The PDK used here is ASAP7 with modified .lib files: the timing, capacitance and power values were changed, while the .lef, .gds and wire RC files are unchanged. All results below are for the modified .lib, and differ from what the original PDK gives.

$ cat src/rtl/axis_uart_pkg.sv
// Shared types and constants for the AXI-Stream UART transmit path.
// Holds the arbiter state encoding, the default beat width and a width helper.
package axis_uart_pkg;

    localparam int unsigned AXIS_DATA_BITS = 8;

    typedef enum logic [0:0] {
        IDLE = 1'b0,
        XFER = 1'b1
    } arb_state_t;

    // Index width for n items; never below 1 so single-bit selects stay legal.
    function automatic int unsigned clog2(input int unsigned n);
        int unsigned r;
        r = 0;
        for (int unsigned v = 1; v < n; v = v << 1) begin
            r++;
        end
        return (r == 0) ? 1 : r;
    endfunction

endpackage

$ cat src/rtl/axis_uart_tx_arbiter_if.sv
// Bundle of the per-source AXI-Stream slave lanes, the single master lane
// toward the UART transmitter, and the arbiter status signals.
interface axis_uart_tx_arbiter_if
    import axis_uart_pkg::*;
#(
    parameter int unsigned NUM_SRC   = 2,
    parameter int unsigned DATA_BITS = AXIS_DATA_BITS
);
    localparam int unsigned GW = clog2(NUM_SRC);

    logic [NUM_SRC*DATA_BITS-1:0] s_axis_data;
    logic [NUM_SRC-1:0]           s_axis_valid;
    logic [NUM_SRC-1:0]           s_axis_last;
    logic [NUM_SRC-1:0]           s_axis_ready;

    logic [DATA_BITS-1:0]         m_axis_data;
    logic                         m_axis_valid;
    logic                         m_axis_last;
    logic                         m_axis_ready;

    logic [GW-1:0]                grant_id;
    logic                         busy;

    // Arbiter side: owns the merged output stream and the per-source ready.
    modport master (
        input  s_axis_data, s_axis_valid, s_axis_last, m_axis_ready,
        output s_axis_ready, m_axis_data, m_axis_valid, m_axis_last,
        grant_id, busy
    );

    // Environment side: the requesters plus the transmitter's ready.
    modport slave (
        output s_axis_data, s_axis_valid, s_axis_last, m_axis_ready,
        input  s_axis_ready, m_axis_data, m_axis_valid, m_axis_last,
        grant_id, busy
    );

endinterface

$ cat src/rtl/axis_uart_tx_arbiter_rr_pick.sv
// Combinational round-robin picker: first requester after last_grant, wrapping.
module rr_pick
    import axis_uart_pkg::*;
#(
    parameter  int unsigned NUM_SRC = 2,
    localparam int unsigned GW      = clog2(NUM_SRC)
) (
    input  logic [NUM_SRC-1:0] req,
    input  logic [GW-1:0]      last_grant,
    output logic [GW-1:0]      winner,
    output logic               any
);

    logic [GW-1:0] idx;

    // Walk last_grant+1 .. last_grant+NUM_SRC; the first hit wins.
    always_comb begin
        winner = '0;
        any    = 1'b0;
        idx    = '0;
        for (int unsigned k = 1; k <= NUM_SRC; k++) begin
            idx = GW'((32'(last_grant) + k) % NUM_SRC);
            if (!any && req[idx]) begin
                winner = idx;
                any    = 1'b1;
            end
        end
    end

endmodule

$ cat src/rtl/axis_uart_tx_arbiter.sv
// Packet-level round-robin arbiter merging NUM_SRC AXI-Stream sources onto the
// UART transmitter input; a grant is held from the first beat through last.
module axis_uart_tx_arbiter
    import axis_uart_pkg::*;
#(
    parameter  int unsigned NUM_SRC   = 2,
    parameter  int unsigned DATA_BITS = AXIS_DATA_BITS,
    localparam int unsigned GW        = clog2(NUM_SRC)
) (
    input  logic                   clk,
    input  logic                   rst,
    axis_uart_tx_arbiter_if.master bus
);

    arb_state_t           state;
    arb_state_t           state_next;
    logic [GW-1:0]        grant_q;
    logic [GW-1:0]        grant_next;
    logic [DATA_BITS-1:0] data_q;
    logic [DATA_BITS-1:0] data_next;
    logic                 valid_q;
    logic                 valid_next;
    logic                 last_q;
    logic                 last_next;
    logic                 busy_q;
    logic                 busy_next;

    logic [DATA_BITS-1:0] lane_data [NUM_SRC];
    logic [DATA_BITS-1:0] lane_data_c;
    logic                 lane_valid_c;
    logic                 lane_last_c;
    logic                 out_free_c;
    logic                 src_hs_c;
    logic [NUM_SRC-1:0]   ready_c;
    logic [GW-1:0]        winner;
    logic                 any_req;

    rr_pick #(
        .NUM_SRC (NUM_SRC)
    ) u_rr_pick (
        .req        (bus.s_axis_valid),
        .last_grant (grant_q),
        .winner     (winner),
        .any        (any_req)
    );

    // Split the flat source data bus into per-lane words.
    for (genvar g = 0; g < NUM_SRC; g++) begin : g_lane
        assign lane_data[g] = bus.s_axis_data[g*DATA_BITS +: DATA_BITS];
    end

    assign lane_data_c  = lane_data[grant_q];
    assign lane_valid_c = bus.s_axis_valid[grant_q];
    assign lane_last_c  = bus.s_axis_last[grant_q];

    // Output slot can take a beat when empty or draining this cycle.
    assign out_free_c = !valid_q || bus.m_axis_ready;
    assign src_hs_c   = (state == XFER) && out_free_c && lane_valid_c;

    always_comb begin
        ready_c = '0;
        if (state == XFER) begin
            ready_c[grant_q] = out_free_c;
        end
    end

    always_comb begin
        state_next = state;
        grant_next = grant_q;
        data_next  = data_q;
        last_next  = last_q;
        valid_next = valid_q;

        if (src_hs_c) begin
            valid_next = 1'b1;
            data_next  = lane_data_c;
            last_next  = lane_last_c;
        end else if (valid_q && bus.m_axis_ready) begin
            valid_next = 1'b0;
        end

        // Requests are only looked at in IDLE; a grant lasts until last is taken.
        case (state)
            IDLE: begin
                if (any_req) begin
                    state_next = XFER;
                    grant_next = winner;
                end
            end
            XFER: begin
                if (src_hs_c && lane_last_c) begin
                    state_next = IDLE;
                end
            end
            default: state_next = IDLE;
        endcase

        busy_next = (state_next == XFER);
    end

    always_ff @(posedge clk or posedge rst) begin
        if (rst) begin
            state   <= IDLE;
            grant_q <= GW'(NUM_SRC - 1);
            data_q  <= '0;
            valid_q <= 1'b0;
            last_q  <= 1'b0;
            busy_q  <= 1'b0;
        end else begin
            state   <= state_next;
            grant_q <= grant_next;
            data_q  <= data_next;
            valid_q <= valid_next;
            last_q  <= last_next;
            busy_q  <= busy_next;
        end
    end

    assign bus.s_axis_ready = ready_c;
    assign bus.m_axis_data  = data_q;
    assign bus.m_axis_valid = valid_q;
    assign bus.m_axis_last  = last_q;
    assign bus.grant_id     = grant_q;
    assign bus.busy         = busy_q;

endmodule

$ cat src/flat_wrapper.sv
// flat-port wrapper written by rule: the top's interface ports become plain ports
module axis_uart_tx_arbiter_flat import axis_uart_pkg::*;
#(
    parameter  int unsigned NUM_SRC   = 2,
    parameter  int unsigned DATA_BITS = AXIS_DATA_BITS,
    localparam int unsigned GW        = clog2(NUM_SRC)
)
  (clk, rst, bus_s_axis_data, bus_s_axis_valid, bus_s_axis_last, bus_m_axis_ready, bus_s_axis_ready, bus_m_axis_data, bus_m_axis_valid, bus_m_axis_last, bus_grant_id, bus_busy);
  axis_uart_tx_arbiter_if #(.NUM_SRC(NUM_SRC), .DATA_BITS(DATA_BITS)) bus_i ();
  input  logic clk;
  input  logic rst;
  input wire logic [$bits(bus_i.s_axis_data)-1:0] bus_s_axis_data;
  input wire logic [$bits(bus_i.s_axis_valid)-1:0] bus_s_axis_valid;
  input wire logic [$bits(bus_i.s_axis_last)-1:0] bus_s_axis_last;
  input wire logic [$bits(bus_i.m_axis_ready)-1:0] bus_m_axis_ready;
  output wire logic [$bits(bus_i.s_axis_ready)-1:0] bus_s_axis_ready;
  output wire logic [$bits(bus_i.m_axis_data)-1:0] bus_m_axis_data;
  output wire logic [$bits(bus_i.m_axis_valid)-1:0] bus_m_axis_valid;
  output wire logic [$bits(bus_i.m_axis_last)-1:0] bus_m_axis_last;
  output wire logic [$bits(bus_i.grant_id)-1:0] bus_grant_id;
  output wire logic [$bits(bus_i.busy)-1:0] bus_busy;
  assign bus_i.s_axis_data = bus_s_axis_data;
  assign bus_i.s_axis_valid = bus_s_axis_valid;
  assign bus_i.s_axis_last = bus_s_axis_last;
  assign bus_i.m_axis_ready = bus_m_axis_ready;
  assign bus_s_axis_ready = bus_i.s_axis_ready;
  assign bus_m_axis_data = bus_i.m_axis_data;
  assign bus_m_axis_valid = bus_i.m_axis_valid;
  assign bus_m_axis_last = bus_i.m_axis_last;
  assign bus_grant_id = bus_i.grant_id;
  assign bus_busy = bus_i.busy;
  axis_uart_tx_arbiter #(.NUM_SRC(NUM_SRC), .DATA_BITS(DATA_BITS)) u_core (.clk(clk), .rst(rst), .bus(bus_i));
endmodule
$ cat config.mk
export PLATFORM = asap7
export DESIGN_NAME = axis_uart_tx_arbiter_flat
export DESIGN_NICKNAME = d
export VERILOG_FILES = /design/src/rtl/axis_uart_pkg.sv /design/src/rtl/axis_uart_tx_arbiter_if.sv /design/src/rtl/axis_uart_tx_arbiter_rr_pick.sv /design/src/rtl/axis_uart_tx_arbiter.sv /design/src/flat_wrapper.sv
export SDC_FILE = /design/constraint.sdc
export NUM_CORES = 1
export LEC_CHECK = 0
export BC_NLDM_LIB_FILES = /design/modified/asap7sc7p5t_AO_RVT_FF_nldm_211120.lib /design/modified/asap7sc7p5t_INVBUF_RVT_FF_nldm_220122.lib /design/modified/asap7sc7p5t_OA_RVT_FF_nldm_211120.lib /design/modified/asap7sc7p5t_SIMPLE_RVT_FF_nldm_211120.lib /design/modified/asap7sc7p5t_SEQ_RVT_FF_nldm_220123.lib
export CORE_MARGIN = 1.2
export CORE_UTILIZATION = 25
export CORNER = BC
export DETAILED_ROUTE_END_ITERATION = 7
export DONT_BUFFER_PORTS = 1
export PLACE_DENSITY = 0.46
export SETUP_SLACK_MARGIN = 30.0
export SLEW_MARGIN = 5
export SYNTH_ARGS = -nofsm -noshare
export SYNTH_HDL_FRONTEND = slang
export SYNTH_SLANG_ARGS = --single-unit
$ cat constraint.sdc
# times in ps, capacitances in fF
create_clock -name clk -period 280 [get_ports clk]
set_clock_uncertainty 5 [all_clocks]
set_input_delay 14 -clock clk [delete_from_list [all_inputs] [get_ports clk]]
set_output_delay 14 -clock clk [all_outputs]
set_load 1 [all_outputs]
$ cat asap7_excerpts/config.mk
# Excerpt of asap7/config.mk
# A value set with ?= is a default, which the design's own settings replace.
export DONT_USE_CELLS          = *x1p*_ASAP7* *xp*_ASAP7*
export DONT_USE_CELLS          += SDF* ICG*
export IO_PLACER_H             ?= M4
export IO_PLACER_V             ?= M5
export MIN_ROUTING_LAYER       ?= M2
export MIN_CLK_ROUTING_LAYER   ?= M4
export MAX_ROUTING_LAYER       ?= M7
$ cat asap7_excerpts/tech.lef
# Excerpt of asap7/lef/asap7_tech_1x_201209.lef
LAYER M2
  TYPE ROUTING ;
  DIRECTION HORIZONTAL ;
  WIDTH 0.018 ;
  PITCH 0.045 0.036 ;
END M2
LAYER M3
  TYPE ROUTING ;
  DIRECTION VERTICAL ;
  PITCH 0.036 ;
  WIDTH 0.018 ;
END M3
LAYER M4
  TYPE ROUTING ;
  DIRECTION HORIZONTAL ;
  PITCH 0.048 ;
  WIDTH 0.024 ;
END M4
LAYER M5
  TYPE ROUTING ;
  DIRECTION VERTICAL ;
  PITCH 0.048 ;
  WIDTH 0.024 ;
END M5
LAYER M6
  TYPE ROUTING ;
  DIRECTION HORIZONTAL ;
  PITCH 0.064 ;
  WIDTH 0.032 ;
END M6
LAYER M7
  TYPE ROUTING ;
  DIRECTION VERTICAL ;
  PITCH 0.064 ;
  WIDTH 0.032 ;
  TYPE ROUTING ;
  DIRECTION VERTICAL ;
END M7
# Excerpt of asap7/lef/asap7sc7p5t_28_R_1x_220121a.lef
SITE asap7sc7p5t
  CLASS CORE ;
  SIZE 0.054 BY 0.270 ;
END asap7sc7p5t
$ cat asap7_excerpts/setRC.tcl
# Excerpt of asap7/setRC.tcl
# kohm/um and fF/um, for estimates until the routed wires are extracted.
set_layer_rc -layer M2 -resistance 4.62311E-02 -capacitance 1.84542E-01
set_layer_rc -layer M3 -resistance 3.63251E-02 -capacitance 1.53955E-01
set_layer_rc -layer M4 -resistance 2.03083E-02 -capacitance 1.89434E-01
set_layer_rc -layer M5 -resistance 1.93005E-02 -capacitance 1.71593E-01
set_layer_rc -layer M6 -resistance 1.18619E-02 -capacitance 1.76146E-01
set_layer_rc -layer M7 -resistance 1.25311E-02 -capacitance 1.47030E-01
set_wire_rc -signal -resistance 3.23151E-02 -capacitance 1.73323E-01
set_wire_rc -clock -resistance 5.13971E-02 -capacitance 1.44549E-01
$ cat asap7_excerpts/modified/cells.lib
/* modified .lib: these are not the original PDK's values */
/* An excerpt, not the whole library; the values are the modified ones that the flow read. Cells:
   for some kinds of gate, the type with the most instances after synthesis of run 1. Some cells of
   the worst setup path after layout of run 1 are included. Delay tables are given for some arcs of
   that path, cut to the rows and columns near its slews and loads. Further tables are examples,
   with their first few index points only. All files have the units and conditions of the first.
   Other cells, attributes and tables are omitted. */
/* /design/modified/asap7sc7p5t_AO_RVT_FF_nldm_211120.lib (modified) */
library (asap7sc7p5t_AO_RVT_FF_nldm_211120) {
  delay_model : table_lookup;
  capacitive_load_unit (1,ff);
  leakage_power_unit : "1pW";
  time_unit : "1ps";
  voltage_unit : "1V";
  input_threshold_pct_fall : 50;
  input_threshold_pct_rise : 50;
  nom_voltage : 0.77;
  output_threshold_pct_fall : 50;
  output_threshold_pct_rise : 50;
  slew_lower_threshold_pct_fall : 10;
  slew_lower_threshold_pct_rise : 10;
  slew_upper_threshold_pct_fall : 90;
  slew_upper_threshold_pct_rise : 90;
  lu_table_template (delay_template_7x7_x1) {
    variable_1 : input_net_transition;
    variable_2 : total_output_net_capacitance;
  }
  power_lut_template (power_template_7x7_x1) {
    variable_1 : input_transition_time;
    variable_2 : total_output_net_capacitance;
  }
  cell (AO21x1_ASAP7_75t_R) {
    area : 0.08748;
    leakage_power () {
      value : 228.002;
    }
    pin (Y) {
      direction : output;
      function : "(A1 * A2) + (B)";
      timing () {
        related_pin : "A1";
        timing_sense : positive_unate;
        timing_type : combinational;
        cell_fall (delay_template_7x7_x1) {
          index_1 ("40, 80");
          index_2 ("2.88, 5.76, 11.52");
          values ( \
            "15.3638, 19.0981, 26.2348", \
            "18.6046, 22.4003, 29.5402" \
          );
        }
      }
      internal_power () {
        related_pin : "B";
        when : "(!A1 * !A2)";
        rise_power (power_template_7x7_x1) {
          index_1 ("5, 10, 20");
          index_2 ("0.72, 1.44");
          values ( \
            "0.100896, 0.105643", \
            "0.0960514, 0.0999572", \
            "0.0932148, 0.0967553" \
          );
        }
      }
    }
    pin (A1) {
      direction : input;
      capacitance : 0.434006;
    }
    pin (A2) {
      direction : input;
      capacitance : 0.443921;
    }
    pin (B) {
      direction : input;
      capacitance : 0.444124;
    }
  }
}
/* /design/modified/asap7sc7p5t_INVBUF_RVT_FF_nldm_220122.lib (modified) */
library (asap7sc7p5t_INVBUF_RVT_FF_nldm_211120) {
  lu_table_template (delay_template_7x7_x1) {
    variable_1 : input_net_transition;
    variable_2 : total_output_net_capacitance;
  }
  cell (BUFx2_ASAP7_75t_R) {
    area : 0.0729;
    pin (Y) {
      direction : output;
      function : "A";
      timing () {
        related_pin : "A";
        timing_sense : positive_unate;
        timing_type : combinational;
        cell_rise (delay_template_7x7_x1) {
          index_1 ("5, 10");
          index_2 ("1.44, 2.88");
          values ( \
            "10.0097, 11.8137", \
            "11.2125, 13.0119" \
          );
        }
      }
    }
    pin (A) {
      direction : input;
      capacitance : 0.577042;
    }
  }
  cell (BUFx4f_ASAP7_75t_R) {
    area : 0.11664;
    leakage_power () {
      value : 495.777;
    }
    pin (Y) {
      direction : output;
      function : "A";
    }
    pin (A) {
      direction : input;
      capacitance : 1.08995;
    }
  }
  cell (INVx1_ASAP7_75t_R) {
    area : 0.04374;
    leakage_power () {
      value : 75.9957;
    }
    pin (Y) {
      direction : output;
      function : "!A";
      timing () {
        related_pin : "A";
        timing_sense : negative_unate;
        timing_type : combinational;
        cell_fall (delay_template_7x7_x1) {
          index_1 ("20, 40");
          index_2 ("5.76, 11.52");
          values ( \
            "17.4243, 28.237", \
            "22.3449, 33.5437" \
          );
        }
      }
    }
    pin (A) {
      direction : input;
      capacitance : 0.64953;
    }
  }
}
/* /design/modified/asap7sc7p5t_OA_RVT_FF_nldm_211120.lib (modified) */
library (asap7sc7p5t_OA_RVT_FF_nldm_211120) {
  lu_table_template (delay_template_7x7_x1) {
    variable_1 : input_net_transition;
    variable_2 : total_output_net_capacitance;
  }
  cell (OA21x2_ASAP7_75t_R) {
    area : 0.10206;
    leakage_power () {
      value : 213.107;
    }
    pin (Y) {
      direction : output;
      function : "(A1 * B) + (A2 * B)";
      timing () {
        related_pin : "A1";
        timing_sense : positive_unate;
        timing_type : combinational;
        cell_rise (delay_template_7x7_x1) {
          index_1 ("20, 40");
          index_2 ("1.44, 2.88");
          values ( \
            "11.8481, 13.3394", \
            "14.2927, 15.8213" \
          );
        }
      }
    }
    pin (A1) {
      direction : input;
      capacitance : 0.414299;
    }
    pin (A2) {
      direction : input;
      capacitance : 0.434488;
    }
    pin (B) {
      direction : input;
      capacitance : 0.426335;
    }
  }
}
/* /design/modified/asap7sc7p5t_SIMPLE_RVT_FF_nldm_211120.lib (modified) */
library (asap7sc7p5t_SIMPLE_RVT_FF_nldm_250407) {
  lu_table_template (delay_template_7x7) {
    variable_1 : input_net_transition;
    variable_2 : total_output_net_capacitance;
  }
  power_lut_template (power_template_7x7) {
    variable_1 : input_transition_time;
    variable_2 : total_output_net_capacitance;
  }
  cell (AND2x2_ASAP7_75t_R) {
    area : 0.08748;
    cell_leakage_power : 257.718;
    leakage_power () {
      value : 257.718;
    }
    pin (Y) {
      direction : output;
      function : "(A * B)";
      timing () {
        related_pin : "A";
        timing_sense : positive_unate;
        timing_type : combinational;
        cell_rise (delay_template_7x7) {
          index_1 ("5, 10");
          index_2 ("1.44, 2.88, 5.76");
          values ( \
            "7.6231, 8.9284, 11.1801", \
            "8.13192, 9.43597, 11.6847" \
          );
        }
      }
      internal_power () {
        related_pin : "B";
        rise_power (power_template_7x7) {
          index_1 ("5, 10, 20");
          index_2 ("1.44, 2.88");
          values ( \
            "0.571699, 0.59079", \
            "0.563055, 0.579742", \
            "0.552175, 0.562497" \
          );
        }
      }
    }
    pin (A) {
      direction : input;
      capacitance : 0.537251;
    }
    pin (B) {
      direction : input;
      capacitance : 0.54816;
    }
  }
  cell (NAND2x2_ASAP7_75t_R) {
    area : 0.1458;
    cell_leakage_power : 204.466;
    leakage_power () {
      value : 204.466;
    }
    pin (Y) {
      direction : output;
      function : "(!A) + (!B)";
      timing () {
        related_pin : "B";
        timing_sense : negative_unate;
        timing_type : combinational;
        cell_rise (delay_template_7x7) {
          index_1 ("10, 20, 40, 80");
          index_2 ("5.76, 11.52");
          values ( \
            "11.1007, 17.2519", \
            "13.7602, 19.9317", \
            "18.1292, 25.3626", \
            "24.3898, 33.8954" \
          );
        }
      }
    }
    pin (A) {
      direction : input;
      capacitance : 1.91017;
    }
    pin (B) {
      direction : input;
      capacitance : 2.0218;
    }
  }
  cell (OR3x1_ASAP7_75t_R) {
    area : 0.08748;
    cell_leakage_power : 109.938;
    leakage_power () {
      value : 109.938;
    }
    pin (Y) {
      direction : output;
      function : "(A) + (B) + (C)";
      timing () {
        related_pin : "A";
        timing_sense : positive_unate;
        timing_type : combinational;
        cell_rise (delay_template_7x7) {
          index_1 ("5, 10");
          index_2 ("0.72, 1.44, 2.88");
          values ( \
            "6.09117, 7.36032, 9.73914", \
            "6.94924, 8.21999, 10.6034" \
          );
        }
      }
    }
    pin (A) {
      direction : input;
      capacitance : 0.562178;
    }
    pin (B) {
      direction : input;
      capacitance : 0.527341;
    }
    pin (C) {
      direction : input;
      capacitance : 0.55579;
    }
  }
  cell (TIEHIx1_ASAP7_75t_R) {
    area : 0.04374;
    cell_leakage_power : 1.57402;
    leakage_power () {
      value : 1.57402;
    }
    pin (H) {
      direction : output;
      function : "1";
    }
  }
}
/* /design/modified/asap7sc7p5t_SEQ_RVT_FF_nldm_220123.lib (modified) */
library (asap7sc7p5t_SEQ_RVT_FF_nldm_220123) {
  lu_table_template (delay_template_7x7) {
    variable_1 : input_net_transition;
    variable_2 : total_output_net_capacitance;
  }
  power_lut_template (passive_power_template_7x1) {
    variable_1 : input_transition_time;
  }
  cell (DFFASRHQNx1_ASAP7_75t_R) {
    area : 0.37908;
    leakage_power () {
      value : 364.182;
    }
    pin (QN) {
      direction : output;
      function : "IQN";
      timing () {
        related_pin : "CLK";
        timing_sense : non_unate;
        timing_type : rising_edge;
        cell_rise (delay_template_7x7) {
          index_1 ("5, 10, 20");
          index_2 ("5.76, 11.52, 23.04");
          values ( \
            "34.7097, 44.9168, 64.0026", \
            "35.6558, 45.8858, 64.9307", \
            "37.3365, 47.5626, 66.6078" \
          );
        }
      }
    }
    pin (CLK) {
      direction : input;
      capacitance : 0.447805;
      internal_power () {
        when : "(!D * !RESETN * !SETN * !QN)";
        rise_power (passive_power_template_7x1) {
          index_1 ("5, 10");
          values ( \
            "0.32781, 0.323067" \
          );
        }
      }
    }
    pin (D) {
      direction : input;
      capacitance : 0.554852;
    }
    pin (RESETN) {
      direction : input;
      capacitance : 0.714589;
    }
    pin (SETN) {
      direction : input;
      capacitance : 1.03637;
    }
    ff (IQN,IQNN) {
      clear : "!SETN";
      clocked_on : "CLK";
      next_state : "!D";
      preset : "!RESETN";
    }
  }
}
The following results are with the modified .lib, not the original.
-- Yosys cells after proc, flatten, opt, wreduce, memory -nomap -nowiden
Cells that the tools add are included.
- bits in registers: 12
- output and inout bits: 14
- $add $sub $neg: 2
- multiplexer cells: 23
- order comparisons: 5
- reduce and logical (&&, ||, !) cells: 11
- bitwise gates (word level): 3
- operator list (operator ; number):
    8-bit two-way mux ; 3
    1-bit two-way mux ; 17
    1-bit logical AND ; 6
    1-bit by 2-bit < comparator with 1-bit output (second input constant) ; 3
    1-bit adder (second input constant) ; 2
    2-bit AND ; 1
    2-bit >= comparator (second input constant) ; 1
    1-bit zero test ; 2
    2-bit two-way mux ; 1
    1-bit inverter with 2-bit output ; 1
    1-bit one-hot mux with 2 select lines ; 1
    2-bit AND reduction ; 1
    2-bit nonzero test ; 1
    1-bit demux with 1-bit select ; 1
    1-bit >= comparator (second input constant) ; 1
    1-bit logical OR ; 1
    1-bit inverter ; 1

-- Depth between registers and ports, before layout
Gate-level depths: netlist of run 1.
- depth after elaboration: 9
- depth in mapped cells: 7

-- Hierarchy
Synthesis of run 1 repeated with hierarchy kept, for this count alone.
- cells, all modules: 91
- area, all modules: 11.708 sq um
- modules (own cells, without submodules) (module ; times used ; area an instance (sq um) ; cells an instance):
    axis_uart_tx_arbiter ; 1 ; 11.460 ; 88
    rr_pick ; 1 ; 0.248 ; 3

-- Least setup slack after synthesis of run 1
Ideal clock, no wire load.
- path type: register to register
- start: reg u_core.grant_q (netlist: u_core.bus.grant_id)
- end: reg u_core.data_q[0] (netlist: u_core.bus.m_axis_data[0])
- cell stages (with the launch flop): 8
- setup slack: 178.0 ps
- data required time: 266.1 ps
- arrival time: 88.1 ps
- library setup time: 8.9 ps
- path buffers: 3
- clock period less this slack: 102.0 ps
- cells stage by stage: DFFASRHQNx1 -> INVx1 -> AO21x1 -> BUFx6f -> NAND2x2 -> BUFx6f -> OA21x2 -> BUFx4f
- word-level cells in the longest chain between the ends: 4
- elaborated cells on any way between the ends: 7
- those cells by class: mux: 5; bitwise: 1; reduce/logical: 1
- ends and longest elaborated chain (what ; RTL line ; RTL):
    start, declared ; axis_uart_tx_arbiter.sv:17 ; logic [GW-1:0] grant_q;
    start signal, assigned ; axis_uart_tx_arbiter.sv:104 ; grant_q <= GW'(NUM_SRC - 1);
    start signal, assigned ; axis_uart_tx_arbiter.sv:111 ; grant_q <= grant_next;
    1-bit inverter with 2-bit output (implied by the code) ; axis_uart_tx_arbiter.sv:52 ; assign lane_data_c = lane_data[grant_q];
    8-bit two-way mux (implied by the code) (3 in series) ; axis_uart_tx_arbiter.sv:52 ;
    end signal, assigned ; axis_uart_tx_arbiter.sv:112 ; data_q <= data_next;
    end, declared ; axis_uart_tx_arbiter.sv:19 ; logic [DATA_BITS-1:0] data_q;
Parallel ways exist; a longest one is shown, timed or not. The select of a mux whose other input is x is not followed.
A chain may end at the register's enable or synchronous reset.

-- Worst setup path after layout of run 1
- start: reg u_core.grant_q (netlist: u_core.bus.grant_id)
- end: reg u_core.state
- word-level cells in the longest chain between the ends: 9
- elaborated cells on any way between the ends: 19
- those cells by class: add/sub: 2; mux: 13; reduce/logical: 4
- ends and longest elaborated chain (what ; RTL line ; RTL):
    1-bit adder ; axis_uart_tx_arbiter_rr_pick.sv:22 ; idx = GW'((32'(last_grant) + k) % NUM_SRC);
    1-bit two-way mux (implied by the code) (2 in series) ; axis_uart_tx_arbiter_rr_pick.sv:23 ; if (!any && req[idx]) begin
    1-bit two-way mux ; axis_uart_tx_arbiter_rr_pick.sv:23 ;
    1-bit zero test ; axis_uart_tx_arbiter_rr_pick.sv:23 ;
    1-bit logical AND ; axis_uart_tx_arbiter_rr_pick.sv:23 ;
    1-bit two-way mux ; axis_uart_tx_arbiter_rr_pick.sv:23 ;
    1-bit two-way mux ; axis_uart_tx_arbiter.sv:85 ; if (any_req) begin
    1-bit one-hot mux with 2 select lines (*) ; axis_uart_tx_arbiter.sv:83 ; case (state)
    end signal, assigned ; axis_uart_tx_arbiter.sv:110 ; state <= state_next;
    end, declared ; axis_uart_tx_arbiter.sv:15 ; arb_state_t state;
Every way passes the cells marked *; elsewhere a longest branch is shown, timed or not. The select of a mux whose other input is x is not followed.

-- The excerpt's cells in the synthesized netlist of run 1
- instances and area (cell ; number ; area of all instances (sq um)):
    AO21x1 ; 18 ; 1.575
    DFFASRHQNx1 ; 12 ; 4.549
    AND2x2 ; 12 ; 1.050
    INVx1 ; 12 ; 0.525
    OA21x2 ; 10 ; 1.021
    BUFx4f ; 8 ; 0.933
    BUFx2 ; 4 ; 0.292
    NAND2x2 ; 1 ; 0.146
    OR3x1 ; 1 ; 0.087
    TIEHIx1 ; 1 ; 0.044
    other types (6) ; 9 ; 0.962
    all cells ; 88 ; 11.183

-- Cell delays on the worst setup path of the routed design of run 1
Extracted parasitics: loads include the wires, and delays are computed at the effective capacitance, not at the whole load.
- path type: register to register
- launch clock arrival: 22.4 ps
- arc by arc (cell ; pins ; transitions ; input wire delay (ps) ; input transition (ps) ; load (fF) ; cell delay (ps) ; output arrival (ps)):
    DFFASRHQNx1 ; CLK -> QN ; rise -> rise ; 0.0 ; 12.3 ; 8.76 ; 41.0 ; 63.4
    INVx1 ; A -> Y ; rise -> fall ; 1.0 ; 39.3 ; 8.52 ; 26.8 ; 91.3
    AO21x1 ; A1 -> Y ; fall -> fall ; 1.8 ; 41.8 ; 7.30 ; 20.5 ; 113.5
    NAND2x2 ; B -> Y ; fall -> rise ; 1.3 ; 22.6 ; 6.95 ; 15.4 ; 130.3
    OA21x2 ; A1 -> Y ; rise -> rise ; 0.6 ; 21.8 ; 0.69 ; 11.3 ; 142.1
    BUFx2 ; A -> Y ; rise -> rise ; 0.1 ; 3.9 ; 0.78 ; 8.9 ; 151.1
- arrival time: 151.1 ps
- data required time: 290.2 ps
- setup slack: 139.0 ps

The following results are with the modified .lib, not the original.
==> results of run 1 <==
## power by group through the flow
stage | Clock, mW | Sequential, mW | Combinational [mW]
6_report | 0.0299 | 0.137 | 0.193
5_1_grt | 0.0333 | 0.139 | 0.208
4_1_cts | 0.0306 | 0.137 | 0.196
3_5_place_dp | 0 | 0.138 | 0.167
3_3_place_gp | 0 | 0.138 | 0.167
2_1_floorplan | 0 | 0.131 | 0.223
## path summary, 6_finish.rpt
kind                                                    startpoint                               endpoint  depth (start not counted)
worst max-delay path               u_core.bus.grant_id$_DFFE_PP1P_                 u_core.state$_DFF_PP0_                          5
worst min-delay path                                           rst  u_core.bus.m_axis_data[0]$_DFFE_PP0P_                          2
worst max register to register     u_core.bus.grant_id$_DFFE_PP1P_                 u_core.state$_DFF_PP0_                          5
worst min register to register  u_core.bus.m_axis_last$_DFFE_PP0P_     u_core.bus.m_axis_last$_DFFE_PP0P_                          1
max in group asynchronous                                      rst        u_core.bus.grant_id$_DFFE_PP1P_                          2
min in group clk                               bus_s_axis_valid[1]     u_core.bus.m_axis_last$_DFFE_PP0P_                          3
## sequential cells by signal, indices dropped and copies added (netlist names)
signal / cells
u_core.bus.m_axis_data: 8
u_core.state: 1
u_core.bus.m_axis_last: 1
u_core.bus.grant_id: 1
u_core.bus.m_axis_valid: 1
## repair_timing
item,in CTS,in global routing
hold buffers,27,0
setup buffers,0,0
hold endpoints to repair,24,0
## synth_stat cells
cell type    count  area share
AO21x1          18        0.14
AND3x1           2       0.016
INVx1           12       0.047
AND2x2          12       0.094
DFFASRHQNx1     12        0.41
BUFx4f           8       0.083
AOI21x1          2       0.021
OAI21x1          1       0.010
NAND2x1          1      0.0078
NAND2x2          1       0.013
BUFx2            4       0.026
INVx2            1      0.0052
TIEHIx1          1      0.0039
OR3x1            1      0.0078
OA21x2          10       0.091
BUFx6f           2       0.026
## per-stage QoR
stage | setup WS, ps | util | area [um2]
6_report | 139 | 0.319 | 13.7
3_5_place_dp | 150 | 0.268 | 11.5
4_1_cts | 140 | 0.319 | 13.7
5_1_grt | 132 | 0.319 | 13.7
3_3_place_gp | 152 | 0.268 | 11.5
2_1_floorplan | 178 | - | 11.7
## kinds of logic after synthesis
family	after synthesis	synth area share
flops	12	0.407
compound gates	31	0.263
other cells	1	0.00391
buf+inv	27	0.188
simple gates	17	0.138
## final cells by class
| class | instances | share of cell area |
|---|---|---|
| Inverter | 13 | 0.0425 |
| Sequential cell | 12 | 0.331 |
| Tie cell | 12 | 0.0382 |
| Clock buffer | 3 | 0.0159 |
| Timing Repair Buffer | 27 | 0.143 |
| Multi-Input combinational cell | 48 | 0.327 |
| Tap cell | 48 | 0.102 |
## routing by layer
layer / vias to the layer above / wire length [um] / track usage / part of all wire
M6: 0 / 0 / 0 / 0
M3: 58 / 120 / 0.0792 / 0.46
M5: 0 / 36 / 0.0343 / 0.14
M4: 30 / 23 / 0.0123 / 0.088
M1: 312 / - / - / -
M2: 399 / 78 / 0.0672 / 0.30
M7: - / 0 / 0 / 0
## critical path, delay by kind of cell, from the launching register on
family                 cells  cell delay, ps
buffers and inverters      2              36
DFF                        1              41
AOI/OAI and AO/OA          2              32
and+or+nand+nor            1              15
==> reports/results.tsv, run 1 <==
metric	value	unit
dp.final_hpwl	201	um
power_density	26200	mW/mm2
startpoint_type	register	
avgViaCountPerCell	4.90	
drc	0	
path_cells	INVx1 > AO21x1 > NAND2x2 > OA21x2 > BUFx2	
fmax	7.09	GHz
cp-end-kind	register	
vias	799	
max-vdd-ir-drop	2910	uV
cp_slowest_cell	DFFASRHQNx1	
cts_root_buf	BUFx2	
synth_cell_types	16	
place.port_buffers	0	
fin_nets	140	
diodes	0	
final_common_cell	BUFx2	
whs	2.99	ps
worstMarginPinSlew	57.5	ps
seqPwrFrac	0.380	
yosysSeqAreaShare	0.407	
num-fill-cells	221	
dp.cells	133	
outcome	completed	
core-area	43.0	um2
clkTransAtPathRegs	12	ps
drv_cap	0	
wl	260	um
grt.overflow.total	0	
cp.arrival	151	ps
leakagePower	15.2	nW
area.growth.synth_to_final	22.8	%
dr.pass1.iters	3	
combPwrFrac	0.537	
drive_gt1_frac	0.470	
p_int	0.228	mW
fin_cells	163	
row_count	24	
setup_viol	0	
finalCriticalPeriod	141	ps
io_pins	37	
ctsLongestPathBuffers	2	
critPathMaxStageDelay	41	ps
rsz0062_at_grt	false	
multi_input_area	4.49	um2
clkSinkCount	12	
routabilityCongestion	0.479	
dieArea	82.6	um2
hold_path.class	input port to async pin	
cts_buffers	3	
slew_headroom	0.820	
switchingPower	0.132	mW
total_power	0.360	mW
syn-instance-count	88	
p_sw_frac	0.366	
final_antenna_net_count	0	
die_h	9.09	um
final_cell_mix	BUFx2, AO21x1	
wl_per_cell	1.60	um
p_clk_frac	0.083	
start_util	0.260	
cp_max_fo	13	
grt_pass1_vias	835	
fp.dieW	9.09	um
reg2reg_slack	139	ps
report.final.slew_viol_count	0	
cts_tree	done	
grt_max_degree	14	
yosysWarnings	1	
clk_latency	23	ps
drt_iter0_drc	2	
grt_pass1_wl	387	um
grtUsageTotal	0.0393	
fin_setup_tns	0	ps
ys_seq_elements	12	
htree_levels	1	
path_class	register to register	
cp_data_required_time	290	ps
synth_area	11.2	um2
finalCritPeriodShare	0.504	
cts_resized	0	
hold_violations	0	
postSynthAreaPerCell	0.127	um2
regArea	4.55	um2
Note: power is estimated with default switching activity, not from simulation.
==> run 2, diff against run 1 <==
--- a/config.mk
+++ b/config.mk
@@ -5,6 +5,7 @@
 export SDC_FILE = /design/constraint.sdc
 export NUM_CORES = 1
 export LEC_CHECK = 0
+export ABC_AREA = 1
 export BC_NLDM_LIB_FILES = /design/modified/asap7sc7p5t_AO_RVT_FF_nldm_211120.lib /design/modified/asap7sc7p5t_INVBUF_RVT_FF_nldm_220122.lib /design/modified/asap7sc7p5t_OA_RVT_FF_nldm_211120.lib /design/modified/asap7sc7p5t_SIMPLE_RVT_FF_nldm_211120.lib /design/modified/asap7sc7p5t_SEQ_RVT_FF_nldm_220123.lib
 export CORE_MARGIN = 1.2
 export CORE_UTILIZATION = 25
==> constraint.sdc (replaced) <==
# times in ps, capacitances in fF
create_clock -name clk -period 150 [get_ports clk]
set_clock_uncertainty 5 [all_clocks]
set_input_delay 7.5 -clock clk [delete_from_list [all_inputs] [get_ports clk]]
set_output_delay 7.5 -clock clk [all_outputs]
set_load 1 [all_outputs]
The following results are with the modified .lib, not the original.
==> run 2 against run 1 <==
Effect of this change:
- sequential share of layout area is 6.2 points lower
- worst setup slack worse by 100 ps
- clock-buffer cell count unchanged
- fmax increased by 27%
- critical path depth rose by 1
- core utilization is 7.7 points higher
- clock power up 90%
- die area shrank 0.97%
==> reports/results.tsv, run 2 <==
metric	value	unit
drc	0	
drive_gt1_frac	0.493	
worstReg2RegStart	u_core.bus.grant_id$_DFFE_PP1P_	
r2r_cells	6	
whs	2.26	ps
yosysSeqAreaShare	0.412	
worstMarginPinSlew	49.9	ps
htree_levels	1	
grt.overflow.total	0	
io_pins	37	
outcome	completed	
path_class	register to register	
diodes	0	
cts_resized	0	
clkTransAtPathRegs	12	ps
cp.arrival	121	ps
async_reset_ff_frac	1.00	
synth_area	11.0	um2
start_util	0.259	
wl_per_cell	1.47	um
grt_max_degree	14	
ys_top_cells_by_area	DFFASRHQNx1, OAI21x1, AOI21x1	
total_power	0.750	mW
yosys.area.top_type	DFFASRHQNx1	
setup_viol	0	
hold_path_end	u_core.bus.m_axis_valid$_DFFE_PP0P_	
yosysWarnings	1	
clkSinkCount	12	
whs_path_depth	4	
fmax	9.00	GHz
slew_headroom	0.844	
final_common_cell	BUFx2	
grt_pass1_vias	953	
die_h	9.04	um
avgViaCountPerCell	4.87	
fin_nets	171	
synth_ff_type	DFFASRHQNx1	
dr.pass1.iters	2	
synth_cell_types	17	
grtUsageTotal	0.0470	
fin_setup_tns	0	ps
fp.dieW	9.04	um
place.port_buffers	0	
hold_path.class	input port to register	
core-area	42.7	um2
min-delay-start	bus_m_axis_ready	
clk_latency	23	ps
cp-end-kind	register	
final_antenna_net_count	0	
finalCriticalPeriod	111	ps
drt_iter0_drc	6	
postSynthAreaPerCell	0.136	um2
largest_reg_flops	8	
timing.rr.end	u_core.bus.m_axis_data[4]$_DFFE_PP0P_	
reg2reg_slack	39	ps
hold_violations	0	
final_cell_mix	BUFx2, OAI21x1, DFFASRHQNx1, TIEHIx1, INVx1	
area.growth.synth_to_final	53.1	%
rsz0062_at_grt	false	
cp_max_fo	11	
routabilityCongestion	0.505	
cts_tree	done	
startpoint_type	register	
grt_pass1_wl	457	um
synth_common_cells	OAI21x1, DFFASRHQNx1, INVx1	
syn-instance-count	81	
cts_root_buf	BUFx2	
power_density	44400	mW/mm2
leakagePower	18.8	nW
num-fill-cells	236	
drv_cap	0	
max-vdd-ir-drop	7120	uV
synth_most_common_cell	OAI21x1	
report.final.slew_viol_count	0	
row_count	24	
cp_data_required_time	160	ps
vias	944	
wl	285	um
ys_seq_elements	12	
synth_top_area_share	0.412	
dieArea	81.8	um2
ctsLongestPathBuffers	2	
dp.final_hpwl	199	um
cts_buffers	3	
finalCritPeriodShare	0.741	
[run 2: changes by cell type after synthesis, moves of 2 or more]
cell / change
AND2x2: -2
AO21x1: -17
AOI21x1: +7
BUFx4f: -8
NAND2x1: +2
NOR2x1: +2
OA21x2: -10
OAI21x1: +21
[run 2: logic make-up after synthesis]
family | after synthesis | share of synthesized area
AO/OA/AOI/OAI | 33 | 0.351
flip-flops | 12 | 0.412
AND/OR/NAND/NOR | 17 | 0.135
other | 1 | 0.00396
buffers and inverters | 18 | 0.0978
[run 2: layer usage]
layer	global-route usage	vias to the layer above	routed length, um
M7	0	-	0
M6	0	0	0
M5	0.00864	2	8
M4	0.0305	17	37
M3	0.0880	53	121
M2	0.102	495	117
M1	-	377	-
[run 2: repair_timing]
action | 4_1_cts | 5_1_grt
endpoints found under the hold margin | 24 | 2
pin swaps | 0 | 0
cloned | 0 | 0
setup endpoints to repair | 1 | 5
hold buffers | 49 | 2
setup buffers | 3 | 1
[run 2: report_power, final]
group,switching [mW],internal (mW),total [mW]
logic,0.261,0.206,0.467
registers,0.0272,0.200,0.227
clock network,0.0370,0.0198,0.0569
total,0.325,0.425,0.750
[run 2: final cells by class]
type	instances	area, um2	area share
inverters	13	0.627	0.0371
repair buffers	56	4.21	0.249
well taps	48	1.40	0.0828
multi-input cells	50	5.37	0.318
tie cells	12	0.525	0.0311
flip-flops and latches	12	4.55	0.269
clock buffers	3	0.219	0.0129
[run 2: how the worst max path moves through the flow]
stage | startpoint | end | slack (ps) | cells after the start
final | u_core.bus.grant_id$_DFFE_PP1P_ | u_core.bus.m_axis_data[4]$_DFFE_PP0P_ | 39 | 6
after global routing | u_core.bus.grant_id$_DFFE_PP1P_ | u_core.bus.m_axis_data[7]$_DFFE_PP0P_ | 34 | 6
after detailed placement | u_core.bus.grant_id$_DFFE_PP1P_ | u_core.bus.m_axis_data[4]$_DFFE_PP0P_ | 42 | 4
after global placement | u_core.bus.grant_id$_DFFE_PP1P_ | u_core.bus.m_axis_data[3]$_DFFE_PP0P_ | 44 | 4
after floorplan | u_core.state$_DFF_PP0_ | u_core.bus.m_axis_data[0]$_DFFE_PP0P_ | 62 | 5
after CTS | u_core.state$_DFF_PP0_ | u_core.bus.m_axis_data[2]$_DFFE_PP0P_ | 35 | 5
[run 2: stage by stage]
step	util	std cells	cell area, um2	worst slack [ps]
2_1_floorplan	-	92	11.5	62.5
3_3_place_gp	0.294	136	12.6	44.4
3_5_place_dp	0.294	136	12.6	42.4
4_1_cts	0.390	191	16.7	35.3
5_1_grt	0.396	194	16.9	34.0
6_report	0.396	194	16.9	38.9
[run 2: worst max-delay path, cell delays in order (launching register included)]
cell	delay, ps
DFFASRHQNx1	29
BUFx3	13
AND2x2	8
AOI21x1	11
OR2x2	20
OAI21x1	6
BUFx2	10
==> run 3, diff against run 2 <==
--- a/config.mk
+++ b/config.mk
@@ -5,14 +5,14 @@
 export SDC_FILE = /design/constraint.sdc
 export NUM_CORES = 1
 export LEC_CHECK = 0
-export ABC_AREA = 1
+export ABC_AREA = 0
 export BC_NLDM_LIB_FILES = /design/modified/asap7sc7p5t_AO_RVT_FF_nldm_211120.lib /design/modified/asap7sc7p5t_INVBUF_RVT_FF_nldm_220122.lib /design/modified/asap7sc7p5t_OA_RVT_FF_nldm_211120.lib /design/modified/asap7sc7p5t_SIMPLE_RVT_FF_nldm_211120.lib /design/modified/asap7sc7p5t_SEQ_RVT_FF_nldm_220123.lib
 export CORE_MARGIN = 1.2
 export CORE_UTILIZATION = 25
 export CORNER = BC
 export DETAILED_ROUTE_END_ITERATION = 7
 export DONT_BUFFER_PORTS = 1
-export PLACE_DENSITY = 0.46
+export PLACE_DENSITY = 0.47
 export SETUP_SLACK_MARGIN = 30.0
 export SLEW_MARGIN = 5
 export SYNTH_ARGS = -nofsm -noshare
==> constraint.sdc (replaced) <==
# times in ps, capacitances in fF
create_clock -name clk -period 100 [get_ports clk]
set_clock_uncertainty 5 [all_clocks]
set_input_delay 5 -clock clk [delete_from_list [all_inputs] [get_ports clk]]
set_output_delay 5 -clock clk [all_outputs]
set_load 1 [all_outputs]
The following results are with the modified .lib, not the original.
==> run 3 against run 2 <==
Effect of this change:
- design area up 3.2%
- first-iteration DRC count up 67%
- via count up 8.6%
- clock-buffer cell count up 1
- combinational power up 52%
- core utilization up 0.93 points
- critical path depth down 3
- sequential power up 60%
- power up 59%
- global-route usage down 0.12 points
- non-clock buffer count up 10
- critical endpoint is now bus_s_axis_ready[1]
==> reports/results.tsv, run 3 (same netlist as run 1, synthesis figures left out) <==
metric	value	unit
outcome	completed	
wl	311	um
critPathMaxStageDelay	30	ps
routabilityCongestion	0.494	
final_antenna_net_count	0	
area.growth.synth_to_final	55.9	%
hold_violations	0	
cp.arrival	86	ps
diodes	0	
final_common_cell	BUFx2	
grt_pass1_vias	984	
dieArea	82.6	um2
wl_per_cell	1.52	um
grt_pass1_wl	449	um
grt_max_degree	13	
cp_num_buf_inv	1	
grtUsageTotal	0.0458	
total_power	1.20	mW
p_clk_frac	0.102	
r2r_cells	5	
startpoint_type	register	
io_pins	37	
placed_area	11.8	um2
hold_path.class	input port to register	
seqPwrFrac	0.303	
cp_max_fo	7	
finalInstanceArea	17.4	um2
finalCritPeriodShare	0.958	
core-area	43.0	um2
fmax	10.4	GHz
drc	0	
place.port_buffers	0	
fin_nets	181	
cts_root_buf	BUFx2	
drive_gt1_frac	0.631	
largest_reg_flops	8	
rsz0062_at_grt	true	
report.final.slew_viol_count	0	
whs_path_depth	4	
cp_data_required_time	90	ps
path_cells	INVx2 > OA21x2 > AND2x2	
num-fill-cells	216	
cts_tree	done	
path_depth	3	
die_h	9.09	um
vias	1025	
reg2reg_slack	5	ps
worstMarginPinSlew	32.1	ps
clkSinkCount	12	
leakagePower	22.6	nW
p_sw_frac	0.361	
start_util	0.260	
fp.dieW	9.09	um
path_class	register to output pin	
slew_headroom	0.900	
switchingPower	0.431	mW
clk_latency	23	ps
ctsLongestPathBuffers	2	
drv_cap	0	
htree_levels	1	
clkTransAtPathRegs	13	ps
power_density	68600	mW/mm2
cp_slowest_cell	DFFASRHQNx1	
combPwrFrac	0.594	
grt.overflow.total	0	
fin_util	0.405	
cp-end-kind	output pin	
row_count	24	
cts_buffers	3	
max-vdd-ir-drop	11800	uV
setup_viol	0	
dp.final_hpwl	190	um
finalCriticalPeriod	95.8	ps
drt_iter0_drc	10	
final_cell_mix	BUFx2, AO21x1	
p_int	0.764	mW
avgViaCountPerCell	5.00	
cp_top_family	flip-flops	
fin_setup_tns	0	ps
dr.pass1.iters	2	
[run 3: worst paths after layout]
| kind | from | end |
|---|---|---|
| setup reg to reg | u_core.state$_DFF_PP0_ | u_core.bus.m_axis_data[2]$_DFFE_PP0P_ |
| min in group asynchronous | rst | u_core.bus.m_axis_data[7]$_DFFE_PP0P_ |
| max in group asynchronous | rst | u_core.bus.grant_id$_DFFE_PP1P_ |
| hold / removal | bus_s_axis_data[14] | u_core.bus.m_axis_data[6]$_DFFE_PP0P_ |
| setup / recovery | u_core.state$_DFF_PP0_ | bus_s_axis_ready[1] |
| hold reg to reg | u_core.bus.m_axis_last$_DFFE_PP0P_ | u_core.bus.m_axis_last$_DFFE_PP0P_ |
[run 3: per-layer routing]
metal	wire length, um	up-vias	track usage
M6	0	0	0
M5	20	0	0.0145
M7	0	-	0
M1	-	398	-
M4	38	24	0.0226
M3	143	82	0.0911
M2	108	521	0.0943
[run 3: power groups by stage]
stage	sequential [mW]	clock (mW)	combinational [mW]
floorplan	0.366	0	0.623
global placement	0.371	0	0.511
detailed placement	0.372	0	0.513
CTS	0.364	0.124	0.626
global route	0.368	0.131	0.753
finish	0.363	0.122	0.710
[run 3: metrics by stage]
stage	worst slack [ps]	std cells	hold slack, ps
2_1_floorplan	-2.02	99	-3.16
3_3_place_gp	7.61	136	-2.95
3_5_place_dp	6.33	136	-2.83
4_1_cts	2.24	196	0.542
5_1_grt	0.388	205	0.158
6_report	4.17	205	1.06
[run 3: layout make-up]
class,count,area [um2],share of cell area
Clock buffer,4,0.394,0.0226
Inverter,13,0.612,0.0351
Multi-Input combinational cell,50,4.75,0.273
Sequential cell,12,4.55,0.261
Tap cell,48,1.40,0.0803
Tie cell,12,0.525,0.0301
Timing Repair Buffer,66,5.21,0.298
[run 3: what timing repair did]
item                                   4_1_cts  5_1_grt
gates cloned                                 1        2
setup endpoints to repair                   17       18
hold buffers                                50        1
pin swaps                                    2        1
setup buffers                                5        6
endpoints found under the hold margin       24        1
resized for setup                            6        4
[run 3: worst reg2reg max path: cells and delay by family, from the launching register on]
kind                   cells  stage delay, ps
AOI/OAI and AO/OA          2              22
buffers and inverters      2              21
DFF                        1              30
and+or+nand+nor            1               9
